===== config.mk =====
export PLATFORM = asap7
export DESIGN_NAME = lsu_dbus_flat
export DESIGN_NICKNAME = d
export VERILOG_FILES = /design/src/rtl/lsu_pkg.sv /design/src/rtl/lsu_dbus_if.sv /design/src/rtl/lsu_align.sv /design/src/rtl/lsu_dbus.sv /design/src/flat_wrapper.sv
export SDC_FILE = /design/constraint.sdc
export NUM_CORES = 1
export LEC_CHECK = 0
export BUFFER_PORTS_ARGS = -buffer_cell BUFx2_ASAP7_75t_R
export CORE_MARGIN = 1
export CORE_UTILIZATION = 49
export CORNER = BC
export DETAILED_ROUTE_END_ITERATION = 7
export PLACE_DENSITY = 0.78
export SLEW_MARGIN = 20
export SYNTH_ARGS = -nofsm -noshare
export SYNTH_HDL_FRONTEND = slang
export SYNTH_HIERARCHICAL = 1
export SYNTH_MINIMUM_KEEP_SIZE = 0
export SYNTH_SLANG_ARGS = --single-unit

===== constraint.sdc =====
# times in ps, capacitances in fF
create_clock -name clk -period 200 [get_ports clk]
set_input_delay 30 -clock clk [delete_from_list [all_inputs] [get_ports clk]]
set_output_delay 30 -clock clk [all_outputs]
set_load 1 [all_outputs]

===== src/rtl/lsu_pkg.sv =====
// Shared encodings for the load/store unit: access sizes, FSM states and byte-lane selects.
package lsu_pkg;

  localparam logic [1:0] SZ_B = 2'b00;
  localparam logic [1:0] SZ_H = 2'b01;
  localparam logic [1:0] SZ_W = 2'b10;

  localparam logic [3:0] SEL_W   = 4'b1111;
  localparam logic [3:0] SEL_HLO = 4'b0011;
  localparam logic [3:0] SEL_HHI = 4'b1100;

  typedef enum logic [1:0] {
    ST_IDLE  = 2'd0,
    ST_ISSUE = 2'd1,
    ST_WAIT  = 2'd2,
    ST_RESP  = 2'd3
  } lsu_state_e;

endpackage


===== src/rtl/lsu_dbus_if.sv =====
// Single-beat data-bus interface between the LSU (master) and data memory (slave).
interface lsu_dbus_if #(
  parameter int ADDR_W = 7
);
  logic [ADDR_W-1:0] dbus_addr;
  logic              dbus_wr;
  logic              dbus_cyc_o;
  logic              dbus_stb_o;
  logic [3:0]        dbus_sel;
  logic [31:0]       dbus_wdata;
  logic [31:0]       dbus_rdata;
  logic              dbus_done;

  modport master (
    output dbus_addr, dbus_wr, dbus_cyc_o, dbus_stb_o, dbus_sel, dbus_wdata,
    input  dbus_rdata, dbus_done
  );

  modport slave (
    input  dbus_addr, dbus_wr, dbus_cyc_o, dbus_stb_o, dbus_sel, dbus_wdata,
    output dbus_rdata, dbus_done
  );
endinterface


===== src/rtl/lsu_align.sv =====
// Combinational alignment helper: store-side lane selects/replication and load-side
// lane extraction with sign or zero extension.
module lsu_align
  import lsu_pkg::*;
(
  input  logic [1:0]  req_size,
  input  logic [1:0]  req_off,
  input  logic [31:0] req_wdata,
  output logic        misalign,
  output logic [3:0]  sel,
  output logic [31:0] wdata_rep,
  input  logic [1:0]  ld_size,
  input  logic [1:0]  ld_off,
  input  logic        ld_unsigned,
  input  logic [31:0] rdata,
  output logic [31:0] rdata_ext
);

  logic signed [7:0]  byte_s;
  logic signed [15:0] half_s;
  logic signed [31:0] byte_ext;
  logic signed [31:0] half_ext;

  always_comb begin
    misalign  = 1'b0;
    sel       = 4'b0000;
    wdata_rep = req_wdata;
    case (req_size)
      SZ_B: begin
        sel       = 4'b0001 << req_off;
        wdata_rep = {4{req_wdata[7:0]}};
      end
      SZ_H: begin
        misalign  = req_off[0];
        sel       = req_off[1] ? SEL_HHI : SEL_HLO;
        wdata_rep = {2{req_wdata[15:0]}};
      end
      SZ_W: begin
        misalign = (req_off != 2'b00);
        sel      = SEL_W;
      end
      default: misalign = 1'b1;
    endcase
  end

  // Signed lanes widen through signed assignment; the unsigned path zero-fills instead.
  always_comb begin
    byte_s    = rdata[{ld_off, 3'b000} +: 8];
    half_s    = ld_off[1] ? rdata[31:16] : rdata[15:0];
    byte_ext  = byte_s;
    half_ext  = half_s;
    rdata_ext = rdata;
    case (ld_size)
      SZ_B:    rdata_ext = ld_unsigned ? {24'b0, byte_s} : byte_ext;
      SZ_H:    rdata_ext = ld_unsigned ? {16'b0, half_s} : half_ext;
      default: rdata_ext = rdata;
    endcase
  end

endmodule


===== src/rtl/lsu_dbus.sv =====
// Load/store unit front end: one aligned single-beat data-bus access per request.
// Optional WAIT-state bus timeout is enabled by defining LSU_TIMEOUT_EN.
module lsu_dbus
  import lsu_pkg::*;
#(
  parameter int ADDR_W      = 7,
  parameter int TIMEOUT_CYC = 15
) (
  input  logic              clk,
  input  logic              rst_n,
  input  logic              req_valid,
  output logic              req_ready,
  input  logic              req_we,
  input  logic [1:0]        req_size,
  input  logic              req_unsigned,
  input  logic [31:0]       req_addr,
  input  logic [31:0]       req_wdata,
  output logic              rsp_valid,
  output logic [31:0]       rsp_rdata,
  output logic              rsp_misalign,
  output logic              rsp_err,
  lsu_dbus_if.master        dbus
);

  lsu_state_e  state;
  logic [1:0]  off_q;
  logic [1:0]  size_q;
  logic        uns_q;
  logic        req_mis;
  logic [3:0]  req_sel;
  logic [31:0] req_wrep;
  logic [31:0] ld_ext;
  logic        unused_addr_hi;

  assign req_ready      = (state == ST_IDLE);
  assign unused_addr_hi = ^req_addr[31:ADDR_W+2];

  lsu_align u_align (
    .req_size    (req_size),
    .req_off     (req_addr[1:0]),
    .req_wdata   (req_wdata),
    .misalign    (req_mis),
    .sel         (req_sel),
    .wdata_rep   (req_wrep),
    .ld_size     (size_q),
    .ld_off      (off_q),
    .ld_unsigned (uns_q),
    .rdata       (dbus.dbus_rdata),
    .rdata_ext   (ld_ext)
  );

`ifdef LSU_TIMEOUT_EN
  localparam int CNT_W = (TIMEOUT_CYC > 15) ? $clog2(TIMEOUT_CYC + 1) : 4;
  logic [CNT_W-1:0] wait_cnt;
  logic             err_q;
  assign rsp_err = err_q;
`else
  assign rsp_err = 1'b0;
`endif

  always_ff @(posedge clk or negedge rst_n) begin
    if (!rst_n) begin
      state           <= ST_IDLE;
      off_q           <= 2'b00;
      size_q          <= 2'b00;
      uns_q           <= 1'b0;
      rsp_valid       <= 1'b0;
      rsp_rdata       <= '0;
      rsp_misalign    <= 1'b0;
      dbus.dbus_addr  <= '0;
      dbus.dbus_wr    <= 1'b0;
      dbus.dbus_cyc_o <= 1'b0;
      dbus.dbus_stb_o <= 1'b0;
      dbus.dbus_sel   <= 4'b0000;
      dbus.dbus_wdata <= '0;
`ifdef LSU_TIMEOUT_EN
      wait_cnt        <= '0;
      err_q           <= 1'b0;
`endif
    end else begin
      case (state)
        ST_IDLE: begin
          if (req_valid) begin
            off_q  <= req_addr[1:0];
            size_q <= req_size;
            uns_q  <= req_unsigned;
            if (req_mis) begin
              state        <= ST_RESP;
              rsp_valid    <= 1'b1;
              rsp_misalign <= 1'b1;
            end else begin
              state           <= ST_ISSUE;
              dbus.dbus_addr  <= req_addr[ADDR_W+1:2];
              dbus.dbus_wr    <= req_we;
              dbus.dbus_sel   <= req_sel;
              dbus.dbus_wdata <= req_wrep;
              dbus.dbus_cyc_o <= 1'b1;
              dbus.dbus_stb_o <= 1'b1;
            end
          end
        end
        ST_ISSUE: begin
          // Strobe lasts one cycle so the memory sees exactly one access.
          state           <= ST_WAIT;
          dbus.dbus_stb_o <= 1'b0;
`ifdef LSU_TIMEOUT_EN
          wait_cnt        <= '0;
`endif
        end
        ST_WAIT: begin
          if (dbus.dbus_done) begin
            state           <= ST_RESP;
            rsp_valid       <= 1'b1;
            rsp_rdata       <= dbus.dbus_wr ? 32'h0 : ld_ext;
            dbus.dbus_cyc_o <= 1'b0;
            dbus.dbus_addr  <= '0;
            dbus.dbus_wr    <= 1'b0;
            dbus.dbus_sel   <= 4'b0000;
            dbus.dbus_wdata <= '0;
          end
`ifdef LSU_TIMEOUT_EN
          else if (wait_cnt == CNT_W'(TIMEOUT_CYC - 1)) begin
            state           <= ST_RESP;
            rsp_valid       <= 1'b1;
            rsp_rdata       <= 32'h0;
            err_q           <= 1'b1;
            dbus.dbus_cyc_o <= 1'b0;
            dbus.dbus_addr  <= '0;
            dbus.dbus_wr    <= 1'b0;
            dbus.dbus_sel   <= 4'b0000;
            dbus.dbus_wdata <= '0;
          end else begin
            wait_cnt <= wait_cnt + 1'b1;
          end
`endif
        end
        default: begin
          state        <= ST_IDLE;
          rsp_valid    <= 1'b0;
          rsp_rdata    <= 32'h0;
          rsp_misalign <= 1'b0;
`ifdef LSU_TIMEOUT_EN
          err_q        <= 1'b0;
`endif
        end
      endcase
    end
  end

endmodule


===== src/flat_wrapper.sv =====
// flat-port wrapper written by rule: the top's interface ports become plain ports
module lsu_dbus_flat import lsu_pkg::*;
#(
  parameter int ADDR_W      = 7,
  parameter int TIMEOUT_CYC = 15
)
  (clk, rst_n, req_valid, req_ready, req_we, req_size, req_unsigned, req_addr, req_wdata, rsp_valid, rsp_rdata, rsp_misalign, rsp_err, dbus_dbus_addr, dbus_dbus_wr, dbus_dbus_cyc_o, dbus_dbus_stb_o, dbus_dbus_sel, dbus_dbus_wdata, dbus_dbus_rdata, dbus_dbus_done);
  lsu_dbus_if #(.ADDR_W(ADDR_W)) dbus_i ();
  input  logic clk;
  input  logic rst_n;
  input  logic req_valid;
  output logic req_ready;
  input  logic req_we;
  input  logic [1:0] req_size;
  input  logic req_unsigned;
  input  logic [31:0] req_addr;
  input  logic [31:0] req_wdata;
  output logic rsp_valid;
  output logic [31:0] rsp_rdata;
  output logic rsp_misalign;
  output logic rsp_err;
  output wire logic [$bits(dbus_i.dbus_addr)-1:0] dbus_dbus_addr;
  output wire logic [$bits(dbus_i.dbus_wr)-1:0] dbus_dbus_wr;
  output wire logic [$bits(dbus_i.dbus_cyc_o)-1:0] dbus_dbus_cyc_o;
  output wire logic [$bits(dbus_i.dbus_stb_o)-1:0] dbus_dbus_stb_o;
  output wire logic [$bits(dbus_i.dbus_sel)-1:0] dbus_dbus_sel;
  output wire logic [$bits(dbus_i.dbus_wdata)-1:0] dbus_dbus_wdata;
  input wire logic [$bits(dbus_i.dbus_rdata)-1:0] dbus_dbus_rdata;
  input wire logic [$bits(dbus_i.dbus_done)-1:0] dbus_dbus_done;
  assign dbus_dbus_addr = dbus_i.dbus_addr;
  assign dbus_dbus_wr = dbus_i.dbus_wr;
  assign dbus_dbus_cyc_o = dbus_i.dbus_cyc_o;
  assign dbus_dbus_stb_o = dbus_i.dbus_stb_o;
  assign dbus_dbus_sel = dbus_i.dbus_sel;
  assign dbus_dbus_wdata = dbus_i.dbus_wdata;
  assign dbus_i.dbus_rdata = dbus_dbus_rdata;
  assign dbus_i.dbus_done = dbus_dbus_done;
  lsu_dbus #(.ADDR_W(ADDR_W), .TIMEOUT_CYC(TIMEOUT_CYC)) u_core (.clk(clk), .rst_n(rst_n), .req_valid(req_valid), .req_ready(req_ready), .req_we(req_we), .req_size(req_size), .req_unsigned(req_unsigned), .req_addr(req_addr), .req_wdata(req_wdata), .rsp_valid(rsp_valid), .rsp_rdata(rsp_rdata), .rsp_misalign(rsp_misalign), .rsp_err(rsp_err), .dbus(dbus_i));
endmodule

==> summary.txt, run 1 <==
Power
  – Leak: 0.0470 uW
  – Power after layout: 3490 uW
  – Clock power share: 12.0%
  – Seq pwr share: 28.1%
  – Switching share of power: 38.8%
  – Peak VDD IR: 8.64 mV
  – Sw Pwr: 1360 uW
  – Combinational share of power: 59.9%
  – Power Density: 34500 nW/um^2
  – Cell Int Power: 2140 uW

Final layout
  – Seq. cell area: 33.0 um^2
  – Layout area overhead: 22.9%
  – Nets: 913
  – Filler Cell Count: 856
  – # diodes: 0
  – Fraction of final layout cells sized beyond drive strength 1: 44.8%
  – Area occupied by multi-input gates: 39.1 um^2

Setup path
  – CP Capture Type: flip-flop
  – Worst Path Required: 234 ps
  – Crit Path Category: reg -> reg
  – Critical Path AT: 229 ps
  – Startpoint types: flip-flop
  – Crit Path Max Fanout: 14

Logic synthesis
  – Register bit count reported by yosys: 87
  – Top area cells in the synthesized netlist: DFFASRHQNx1 40%, AO31x2 12%, AO21x1 7.4%
  – Synth top area share: 40.0%
  – Ys Warns: 34
  – Sequential area share after synthesis: 40.0%
  – Mean Syn Cell Area: 0.145 um^2
  – Yosys top cell by area: DFFASRHQNx1
  – Mapped Area: 82.4 um^2
  – Synth Instances: 568
  – Distinct cells, synth: 32

Clock network
  – Clock slew at reported path FFs: 18 ps
  – CTS H-tree lvls: 3
  – CTS sink count: 87
  – CTS tree: built
  – CTS Buf Count: 9
  – Clock root buffer: BUFx4
  – Worst-skew pair later-pin latency: 48 ps
  – Clock buffer depth: 2

Floorplanning
  – Die Wd: 15.0 um
  – Core area: 164 um^2
  – Die area: 224 um^2
  – Starting density of the core: 50.3%
  – I/O pin count: 186
  – Site Rows: 47
  – Die Ht: 15.0 um

Detailed routing
  – DRT iter0 DRCs: 159
  – TritonRoute pass-1 iters: 4
  – Routed WL: 1930 um
  – # DRC: 0
  – Routed len/inst: 2.12 um
  – Via count: 6529
  – Antenna viol nets, final: 0
  – Via density: 7.19

STA
  – Rel. slew slack: 73.8%
  – Worst-Margin Slew: 83.9 ps
  – Setup slack after layout: 5.11 ps
  – Fin crit share: 97.4%
  – Setup_tns: 0 ps
  – Final slew viol count: 0
  – Hold WS: 3.44 ps
  – RSZ-0062 raised after global routing: false
  – Clk_skew: 2.94 ps
  – Final Critical Period: 195 ps
  – Setup-failing EPs final: 0
  – Final Hold Violating Endpoints: 0
  – Fmax: 5130 MHz

Job
  – Max-cap violation count: 0

GRT
  – Number of global-route vias before repair: 6199
  – Total track usage: 10.4%
  – First-pass GRT wire length: 3010 um
  – GR Overflow Total: 0
  – Maximum number of pins on one net before global-route repair: 40

Worst hold path
  – Hold Crit Class: in -> async

Place
  – Final estimated routing congestion in global placement: 0.589
  – # port buffers: 161
  – Setup WS pre-CTS: -0.381 ps
  – Dpl hpwl: 1510 um

Outcome
  – Status: finished clean
==> worst max-delay path, stage by stage (launching register included) <==
cell         delay (ps)
DFFASRHQNx1          47
INVx2                17
AND2x2               19
AO21x2               13
AO22x2               28
BUFx6f               21
OA21x2               17
AO22x1               16
==> sequential cells by signal, summed over array words and instances, names as in the netlist, 2 cells and up <==
register,count
u_core/rsp_rdata,32
u_core/dbus.dbus_sel,4
u_core/off_q,2
u_core/state,2
u_core/size_q,2
u_core/dbus.dbus_addr,7
u_core/dbus.dbus_wdata,32
==> cell usage after synthesis <==
master       count
AO22x1          37
AO222x2         12
BUFx12f          4
INVx2            1
DFFASRHQNx1     87
AND3x2           1
AND4x1           1
OR3x1            2
TIEHIx1          1
AND3x1           1
INVx1          102
OA22x2           2
AO221x1          2
AO32x1           2
OR2x2            1
AOI21x1          4
TIELOx1          1
NAND2x2          1
AND5x1          44
BUFx2           45
OA21x2          37
AO21x1          70
AO21x2           1
NOR2x1           7
NAND2x1          3
BUFx6f           3
BUFx3           11
AO22x2           1
AND2x2          37
AOI22x1          2
AO31x2          44
AND3x4           1
==> power by group through the flow <==
stage,clock network (uW),registers (uW),logic (uW)
2_1_floorplan,0,988,1610
3_3_place_gp,0,1000,2030
3_5_place_dp,0,1000,2060
4_1_cts,422,988,2070
5_1_grt,441,994,2180
6_report,420,982,2090
==> metrics by stage <==
stage	utilization (%)	std cells	cell area (um^2)
2_1_floorplan	-	654	86.2
3_3_place_gp	60.4	886	99.0
3_5_place_dp	60.4	886	99.0
4_1_cts	61.6	904	101
5_1_grt	61.8	908	101
6_report	61.8	908	101
==> kinds of logic (layout without fill, tap and decap cells) <==
| family | count (synthesis) | in the layout | share of synthesized area (%) |
|---|---|---|---|
| buffers and inverters | 166 | 326 | 12.4 |
| AND/OR/NAND/NOR | 99 | 99 | 12.3 |
| AO/OA/AOI/OAI | 214 | 214 | 35.1 |
| other | 2 | 88 | 0.106 |
| flip-flops | 87 | 87 | 40.0 |
==> cells in the final DEF (no fill, tap or decap) <==
| master | n |
|---|---|
| AO221x1 | 2 |
| AND3x2 | 1 |
| AO21x1 | 70 |
| AND2x2 | 37 |
| AND5x1 | 44 |
| NAND2x2 | 1 |
| BUFx3 | 34 |
| AO32x1 | 2 |
| DFFASRHQNx1 | 87 |
| TIELOx1 | 1 |
| BUFx2 | 166 |
| AND3x4 | 1 |
| BUFx8 | 2 |
| BUFx12 | 1 |
| AOI22x1 | 2 |
| AO31x2 | 44 |
| AOI21x1 | 4 |
| BUFx6f | 9 |
| AO22x2 | 1 |
| INVx2 | 3 |
| AND3x1 | 1 |
| OR2x2 | 1 |
| TIEHIx1 | 87 |
| AND4x1 | 1 |
| NAND2x1 | 3 |
| NOR2x1 | 7 |
| OA21x2 | 37 |
| BUFx4 | 9 |
| AO222x2 | 12 |
| OR3x2 | 1 |
| AO22x1 | 37 |
| OA22x2 | 2 |
| INVx1 | 100 |
| INVx3 | 2 |
| AO21x2 | 1 |
| OR3x1 | 1 |
==> per-layer routing <==
| metal | vias to the layer above | routed length (um) | global-route usage, % |
|---|---|---|---|
| M5 | 0 | 132 | 5.40 |
| M6 | 0 | 0 | 0 |
| M4 | 126 | 208 | 3.15 |
| M1 | 2416 | - | - |
| M7 | - | 0 | 0 |
| M3 | 508 | 913 | 20.1 |
| M2 | 3479 | 674 | 22.7 |
==> final cells by class <==
cell class                      count  area share, %
Tap cell                           94           2.71
Timing Repair Buffer              207           16.0
Clock inverter                      2          0.144
Clock buffer                       14           1.63
Inverter                          103           4.49
Tie cell                           88           3.80
Sequential cell                    87           32.6
Multi-Input combinational cell    313           38.6
==> repair_timing <==
| item | CTS | global route |
|---|---|---|
| setup endpoints to repair | 14 | 11 |
| hold endpoints to repair | 22 | 1 |
| pin swaps | 0 | 1 |
| setup buffers | 0 | 3 |
| gates resized for setup | 1 | 1 |
| hold buffers | 2 | 1 |
==> final timing paths <==
| check | end | slack [ps] | depth (start not counted) | from |
|---|---|---|---|---|
| min in group clk | u_core/dbus.dbus_addr[0] | 4 | 3 | req_addr[2] |
| setup / recovery | u_core/rsp_rdata[17] | 5 | 7 | u_core/off_q[1] |
| setup reg to reg | u_core/rsp_rdata[17] | 5 | 7 | u_core/off_q[1] |
| max in group asynchronous | u_core/dbus.dbus_sel[1] | 136 | 3 | rst_n |
| hold reg to reg | u_core/dbus.dbus_addr[3] | 47 | 2 | u_core/dbus.dbus_addr[3] |
| hold / removal | u_core/size_q[0] | 3 | 2 | rst_n |
No activity file was read; power rests on OpenSTA's default activity.
==> run 2, diff against run 1 <==
- ABC_AREA: not set -> 1
- CORE_UTILIZATION: 49 -> 51
- PLACE_DENSITY: 0.78 -> 0.79
==> run 2 against run 1 <==
Against the previous run:
- the flow now finishes with violations (setup timing)
- final cell count increased by 18%
- sequential share of layout area decreased by 5.6 points
- sequential power increased by 28%
- clock skew increased by 0.80 ps
- first-iteration DRC count increased by 20%
- die area increased by 16%
- area after synthesis increased by 23%
- clock power increased by 1%
- largest cell class unchanged
- count of clock-buffer cells in the layout decreased by 3
- largest power group unchanged
- highest routed layer unchanged
- power increased by 56%
- synthesized cell count increased by 24%
==> summary.txt, run 2 <==
Floorplanning
  – Die Ht: 16.1 um
  – Starting density of the core: 51.4%
  – I/O pin count: 186
  – Die Wd: 16.1 um
  – Core area: 198 um^2
  – Site Rows: 52
  – Die area: 260 um^2

Final layout
  – Most frequent cells in the layout: 169 x BUFx2, 101 x INVx1, 87 x DFFASRHQNx1, 87 x TIEHIx1, 69 x OAI21x1
  – Layout area overhead: 20.2%
  – Area occupied by multi-input gates: 57.4 um^2
  – Fraction of final layout cells sized beyond drive strength 1: 42.1%
  – # diodes: 0
  – Biggest registers after layout: u_core/dbus.dbus_wdata x32, u_core/rsp_rdata x32, u_core/dbus.dbus_addr x7
  – Nets: 1067
  – Filler Cell Count: 1065
  – Commonest non-fill, non-tap cell in the layout: BUFx2
  – Seq. cell area: 33.0 um^2

Worst hold path
  – Hold Crit Class: in -> async

STA
  – Final slew viol count: 0
  – Hold WS: 2.79 ps
  – RSZ-0062 raised after global routing: true
  – Setup-failing EPs final: 1
  – Setup slack after layout: -0.161 ps
  – Final Hold Violating Endpoints: 0
  – Worst-Margin Slew: 115 ps
  – Rel. slew slack: 63.9%
  – Clk_skew: 3.74 ps
  – Fmax: 5000 MHz
  – Fin crit share: 100%
  – Final Critical Period: 200 ps

Detailed routing
  – Via density: 6.31
  – Routed len/inst: 1.89 um
  – Via count: 6761
  – TritonRoute pass-1 iters: 4
  – DRT iter0 DRCs: 191
  – Routed WL: 2020 um
  – # DRC: 0
  – Antenna viol nets, final: 0

Logic synthesis
  – Distinct cells, synth: 32
  – Sequential area share after synthesis: 32.4%
  – Synth top area share: 32.4%
  – Mean Syn Cell Area: 0.145 um^2
  – Post-synth top cells: 104 x INVx1, 87 x DFFASRHQNx1, 69 x OAI21x1
  – Mapped Area: 102 um^2
  – Top area cells in the synthesized netlist: DFFASRHQNx1 32%, NAND3x2 11%, OAI21x1 7.9%
  – Leading cell type by number of instances after synthesis: INVx1
  – Register bit count reported by yosys: 87
  – Yosys top cell by area: DFFASRHQNx1
  – Synth Instances: 703
  – Asr flop ratio synth: 100%
  – Ys Warns: 34
  – Ys flop type: DFFASRHQNx1

Power
  – Peak VDD IR: 12.0 mV
  – Clock power share: 7.8%
  – Combinational share of power: 69.1%
  – Switching share of power: 50.7%
  – Leak: 0.0639 uW
  – Power Density: 44600 nW/um^2
  – Seq pwr share: 23.1%
  – Sw Pwr: 2770 uW
  – Cell Int Power: 2690 uW

Setup path
  – Startpoint types: flip-flop
  – Crit Path Category: reg -> reg
  – CP Capture Type: flip-flop
  – Critical Path AT: 235 ps
  – Crit Path Max Fanout: 6
  – Worst Path Required: 235 ps

Place
  – Final estimated routing congestion in global placement: 0.567
  – # port buffers: 161
  – Dpl hpwl: 1600 um
  – Setup WS pre-CTS: 3.21 ps

Clock network
  – CTS Buf Count: 9
  – Clock slew at reported path FFs: 23 ps
  – Clock buffer depth: 2
  – CTS sink count: 87
  – Worst-skew pair later-pin latency: 49 ps
  – CTS H-tree lvls: 3
  – CTS tree: built
  – Clock root buffer: BUFx4

GRT
  – Number of global-route vias before repair: 6594
  – Maximum number of pins on one net before global-route repair: 62
  – GR Overflow Total: 0
  – Total track usage: 9.81%
  – First-pass GRT wire length: 3310 um

Outcome
  – Status: finished with violations
  – Failing checks: setup timing

Job
  – Max-cap violation count: 0
==> run 2: per-layer routing <==
metal / part of all wire, % / track usage, % / wire [um]
M3: 50 / 19.7 / 1010
M2: 36 / 22.3 / 738
M6: 0 / 0 / 0
M4: 11 / 3.24 / 214
M7: 0 / 0 / 0
M5: 3.2 / 2.65 / 65
==> run 2: stage by stage <==
step                      TNS, ps  instances  util (%)  cell area, um^2  total power (uW)
after CTS                       0       1068      61.5              122              5450
after floorplan              -129        789         -              106              4490
final                      -0.161       1072      61.8              122              5460
after global placement          0       1045      60.2              119              4990
after detailed placement        0       1045      60.2              119              5030
after global routing        -96.2       1072      61.8              122              5680
==> run 2: cell type report <==
type	count	share of cell area [%]
clock inverters	5	0.560
inverters	109	4.20
well taps	104	2.48
repair buffers	221	14.7
clock buffers	11	1.00
multi-input cells	447	47.0
tie cells	88	3.15
flip-flops and latches	87	27.0
==> run 2: logic make-up (layout without fill, tap and decap cells) <==
kind of cell	Yosys count	after routing	synth area share, %
DFF	87	87	32.4
and+or+nand+nor	257	257	34.7
xor gates and xnor gates	1	1	0.158
buffers and inverters	167	346	11.3
other	2	88	0.0860
AOI/OAI and AO/OA	189	189	21.3
==> run 2: critical path: stages, from the launching register on <==
cell	delay (ps)
DFFASRHQNx1	45
INVx1	9
BUFx6f	17
INVx6	6
NAND2x2	6
NAND2x2	10
NAND2x1	7
NAND2x1	11
OAI21x1	16
BUFx6f	21
NAND2x2	10
AOI21x1	9
AOI21x1	12
==> run 2: repair_timing <==
| item | in CTS | in global routing |
|---|---|---|
| setup endpoints to repair | 3 | 33 |
| setup buffers | 1 | 2 |
| hold endpoints to repair | 22 | 1 |
| pin swaps | 0 | 3 |
| gates cloned | 0 | 1 |
| hold buffers | 6 | 1 |
| resized for setup | 0 | 9 |
==> run 2: final timing paths <==
| kind | start | endpoint | slack, ps | cells past startpoint |
|---|---|---|---|---|
| setup / recovery | u_core/off_q[1] | u_core/rsp_rdata[30] | -0.2 | 12 |
| hold / removal | rst_n | u_core/rsp_rdata[21] | 3 | 3 |
| setup reg to reg | u_core/off_q[1] | u_core/rsp_rdata[30] | -0.2 | 12 |
| hold reg to reg | u_core/dbus.dbus_cyc_o | u_core/dbus.dbus_cyc_o | 39 | 1 |
| max in group asynchronous | rst_n | u_core/dbus.dbus_addr[3] | 157 | 3 |
| min in group clk | dbus_dbus_rdata[16] | u_core/rsp_rdata[16] | 6 | 5 |
==> run 2: power by group through the flow <==
| stage | sequential, uW | combinational, uW | clock, uW |
|---|---|---|---|
| 2_1_floorplan | 1250 | 3240 | 0 |
| 3_3_place_gp | 1290 | 3710 | 0 |
| 3_5_place_dp | 1290 | 3730 | 0 |
| 4_1_cts | 1260 | 3760 | 429 |
| 5_1_grt | 1280 | 3960 | 448 |
| 6_report | 1260 | 3770 | 424 |
==> run 3, diff against run 2 <==
- CORE_UTILIZATION: 51 -> 55
- PLACE_DENSITY: 0.79 -> 0.81
- clock period: 200 -> 190 ps (I/O delays scaled with it)
==> run 3 against run 2 <==
Against the previous run:
- largest cell class unchanged
- worst hold slack improved by 2.7 ps
- final area increased by 3.7%
- via count increased by 3.3%
- largest power group unchanged
- final cell count increased by 2.6%
- the run still ends with setup timing unresolved
- first-iteration DRC count decreased by 25%
- critical endpoint unchanged
==> summary.txt, run 3 (synthesis gave the netlist of run 2 again) <==
Final layout
  – Commonest non-fill, non-tap cell in the layout: BUFx2
  – Filler Cell Count: 961
  – Utilization after layout: 69.3%
  – Nets: 1099
  – Biggest registers after layout: u_core/dbus.dbus_wdata x32, u_core/rsp_rdata x32, u_core/dbus.dbus_addr x7
  – Fraction of final layout cells sized beyond drive strength 1: 44.4%
  – # diodes: 0
  – Layout area overhead: 24.7%
  – Most frequent cells in the layout: 168 x BUFx2, 100 x INVx1, 87 x DFFASRHQNx1, 87 x TIEHIx1, 69 x OAI21x1

GRT
  – First-pass GRT wire length: 3330 um
  – Number of global-route vias before repair: 6797
  – GR Overflow Total: 0
  – Maximum number of pins on one net before global-route repair: 88
  – Total track usage: 10.6%

Clock network
  – Clock slew at reported path FFs: 22 ps
  – Worst-skew pair later-pin latency: 49 ps
  – Clock buffer depth: 2
  – CTS sink count: 87
  – CTS H-tree lvls: 3
  – CTS Buf Count: 9
  – Clock root buffer: BUFx4
  – CTS tree: built

Setup path
  – Top cell by count, worst path: NAND2x1
  – CP Capture Type: flip-flop
  – CP peak stage delay: 45 ps
  – R2R cell count: 11
  – Crit Path Max Fanout: 7
  – Worst-path cell chain: INVx1, BUFx6f, NAND2x1, NAND2x1, NAND2x1, NAND2x1, OAI21x1, BUFx6f, NAND2x2, AOI21x1, AOI21x1
  – CP max stage cell: DFFASRHQNx1
  – Critical Path AT: 238 ps
  – Worst Path Required: 225 ps
  – Crit Reg-Reg Startpoint: u_core/off_q[1]
  – Crit Path Category: reg -> reg
  – RR Endpoint: u_core/rsp_rdata[30]
  – Startpoint types: flip-flop
  – Reg2Reg Setup Slack: -13 ps

STA
  – Fmax: 4930 MHz
  – Clk_skew: 3.00 ps
  – Final Critical Period: 203 ps
  – RSZ-0062 raised after global routing: true
  – Final slew viol count: 0
  – Worst-Margin Slew: 183 ps
  – Setup slack after layout: -13.0 ps
  – Final Hold Violating Endpoints: 0
  – Rel. slew slack: 43.0%
  – Setup-failing EPs final: 24
  – Fin crit share: 107%

Detailed routing
  – Routed len/inst: 1.88 um
  – Antenna viol nets, final: 0
  – DRT iter0 DRCs: 143
  – # DRC: 0
  – Routed M2 length: 775 um
  – M3 wire length: 1020 um
  – Via density: 6.35
  – TritonRoute pass-1 iters: 4
  – Via count: 6981
  – Routed length on M4: 175 um
  – Routed WL: 2070 um

Power
  – Leak: 0.0688 uW
  – Power after layout: 6130 uW
  – Peak VDD IR: 14.9 mV
  – Power Density: 48300 nW/um^2

Job
  – Max-cap violation count: 0

Floorplanning
  – Core area: 183 um^2
  – Die Wd: 15.6 um
  – Starting density of the core: 55.6%
  – Die area: 243 um^2
  – Die Ht: 15.6 um
  – Site Rows: 50
  – I/O pin count: 186

Place
  – Dpl hpwl: 1580 um
  – Final estimated routing congestion in global placement: 0.574
  – # port buffers: 161
  – Setup WS pre-CTS: -7.07 ps

Worst hold path
  – Hold Path Cell Cnt: 5
  – Hold EP: u_core/rsp_rdata[9]
  – Hold path startpoint: dbus_dbus_rdata[9]
  – Hold Crit Class: in -> reg

Outcome
  – Status: finished with violations
  – Failing checks: setup timing
## run 3: changes by cell type in the layout (fill, tap and decap cells not counted), sizes merged
cell	delta
BUF	+31
CKINVDC	-1
NOR2	+1
INV	+1
## run 3: layout make-up
type	count	area (um^2)	share of cell area (%)
clock inverter	4	0.350	0.276
timing repair buffer	251	22.3	17.6
timing repair inverter	1	0.0875	0.0690
sequential	87	33.0	26.0
tie	88	3.85	3.03
tap	100	2.92	2.30
multi-input combinational	448	57.8	45.6
clock buffer	12	1.34	1.06
inverter	109	5.23	4.13
## run 3: timing repair
item                       CTS  global route
cloned                       1             5
hold endpoints to repair     5             4
setup endpoints to repair   26            76
pin swaps                    3            11
setup buffers                4            10
gates resized for setup      8            27
hold buffers                 4             2
## run 3: report_power, final
part	switching (uW)	internal (uW)
clock	258	182
sequential	183	1130
combinational	2570	1800
## run 3: worst max-delay path: cells and delay by family, from the launching register on
family	cells	cell delay (ps)
buf+inv	3	49
simple gates	5	51
compound gates	3	38
flops	1	45
## run 3: through the flow
step	hold WS [ps]	area (um^2)	TNS, ps	instances
6_report	5.48	127	-196	1100
5_1_grt	2.70	127	-363	1100
4_1_cts	0.109	124	-146	1085
3_5_place_dp	38.5	121	-133	1060
3_3_place_gp	38.3	121	-100	1060
2_1_floorplan	11.6	106	-263	789
## run 3: routing by layer
layer	GRT usage, %	vias up
M3	21.2	376
M6	0	2
M1	-	2687
M7	0	-
M5	3.90	2
M2	23.9	3827
M4	2.69	87
## run 3: worst max path at each step
stage                               start                   end  slack, ps
after floorplan           u_core/off_q[1]  u_core/rsp_rdata[23]        -22
after global placement    u_core/off_q[1]  u_core/rsp_rdata[22]         -6
after detailed placement  u_core/off_q[1]  u_core/rsp_rdata[24]         -7
after CTS                 u_core/off_q[1]  u_core/rsp_rdata[24]        -10
after global routing      u_core/off_q[1]  u_core/rsp_rdata[24]        -20
final                     u_core/off_q[1]  u_core/rsp_rdata[30]        -13
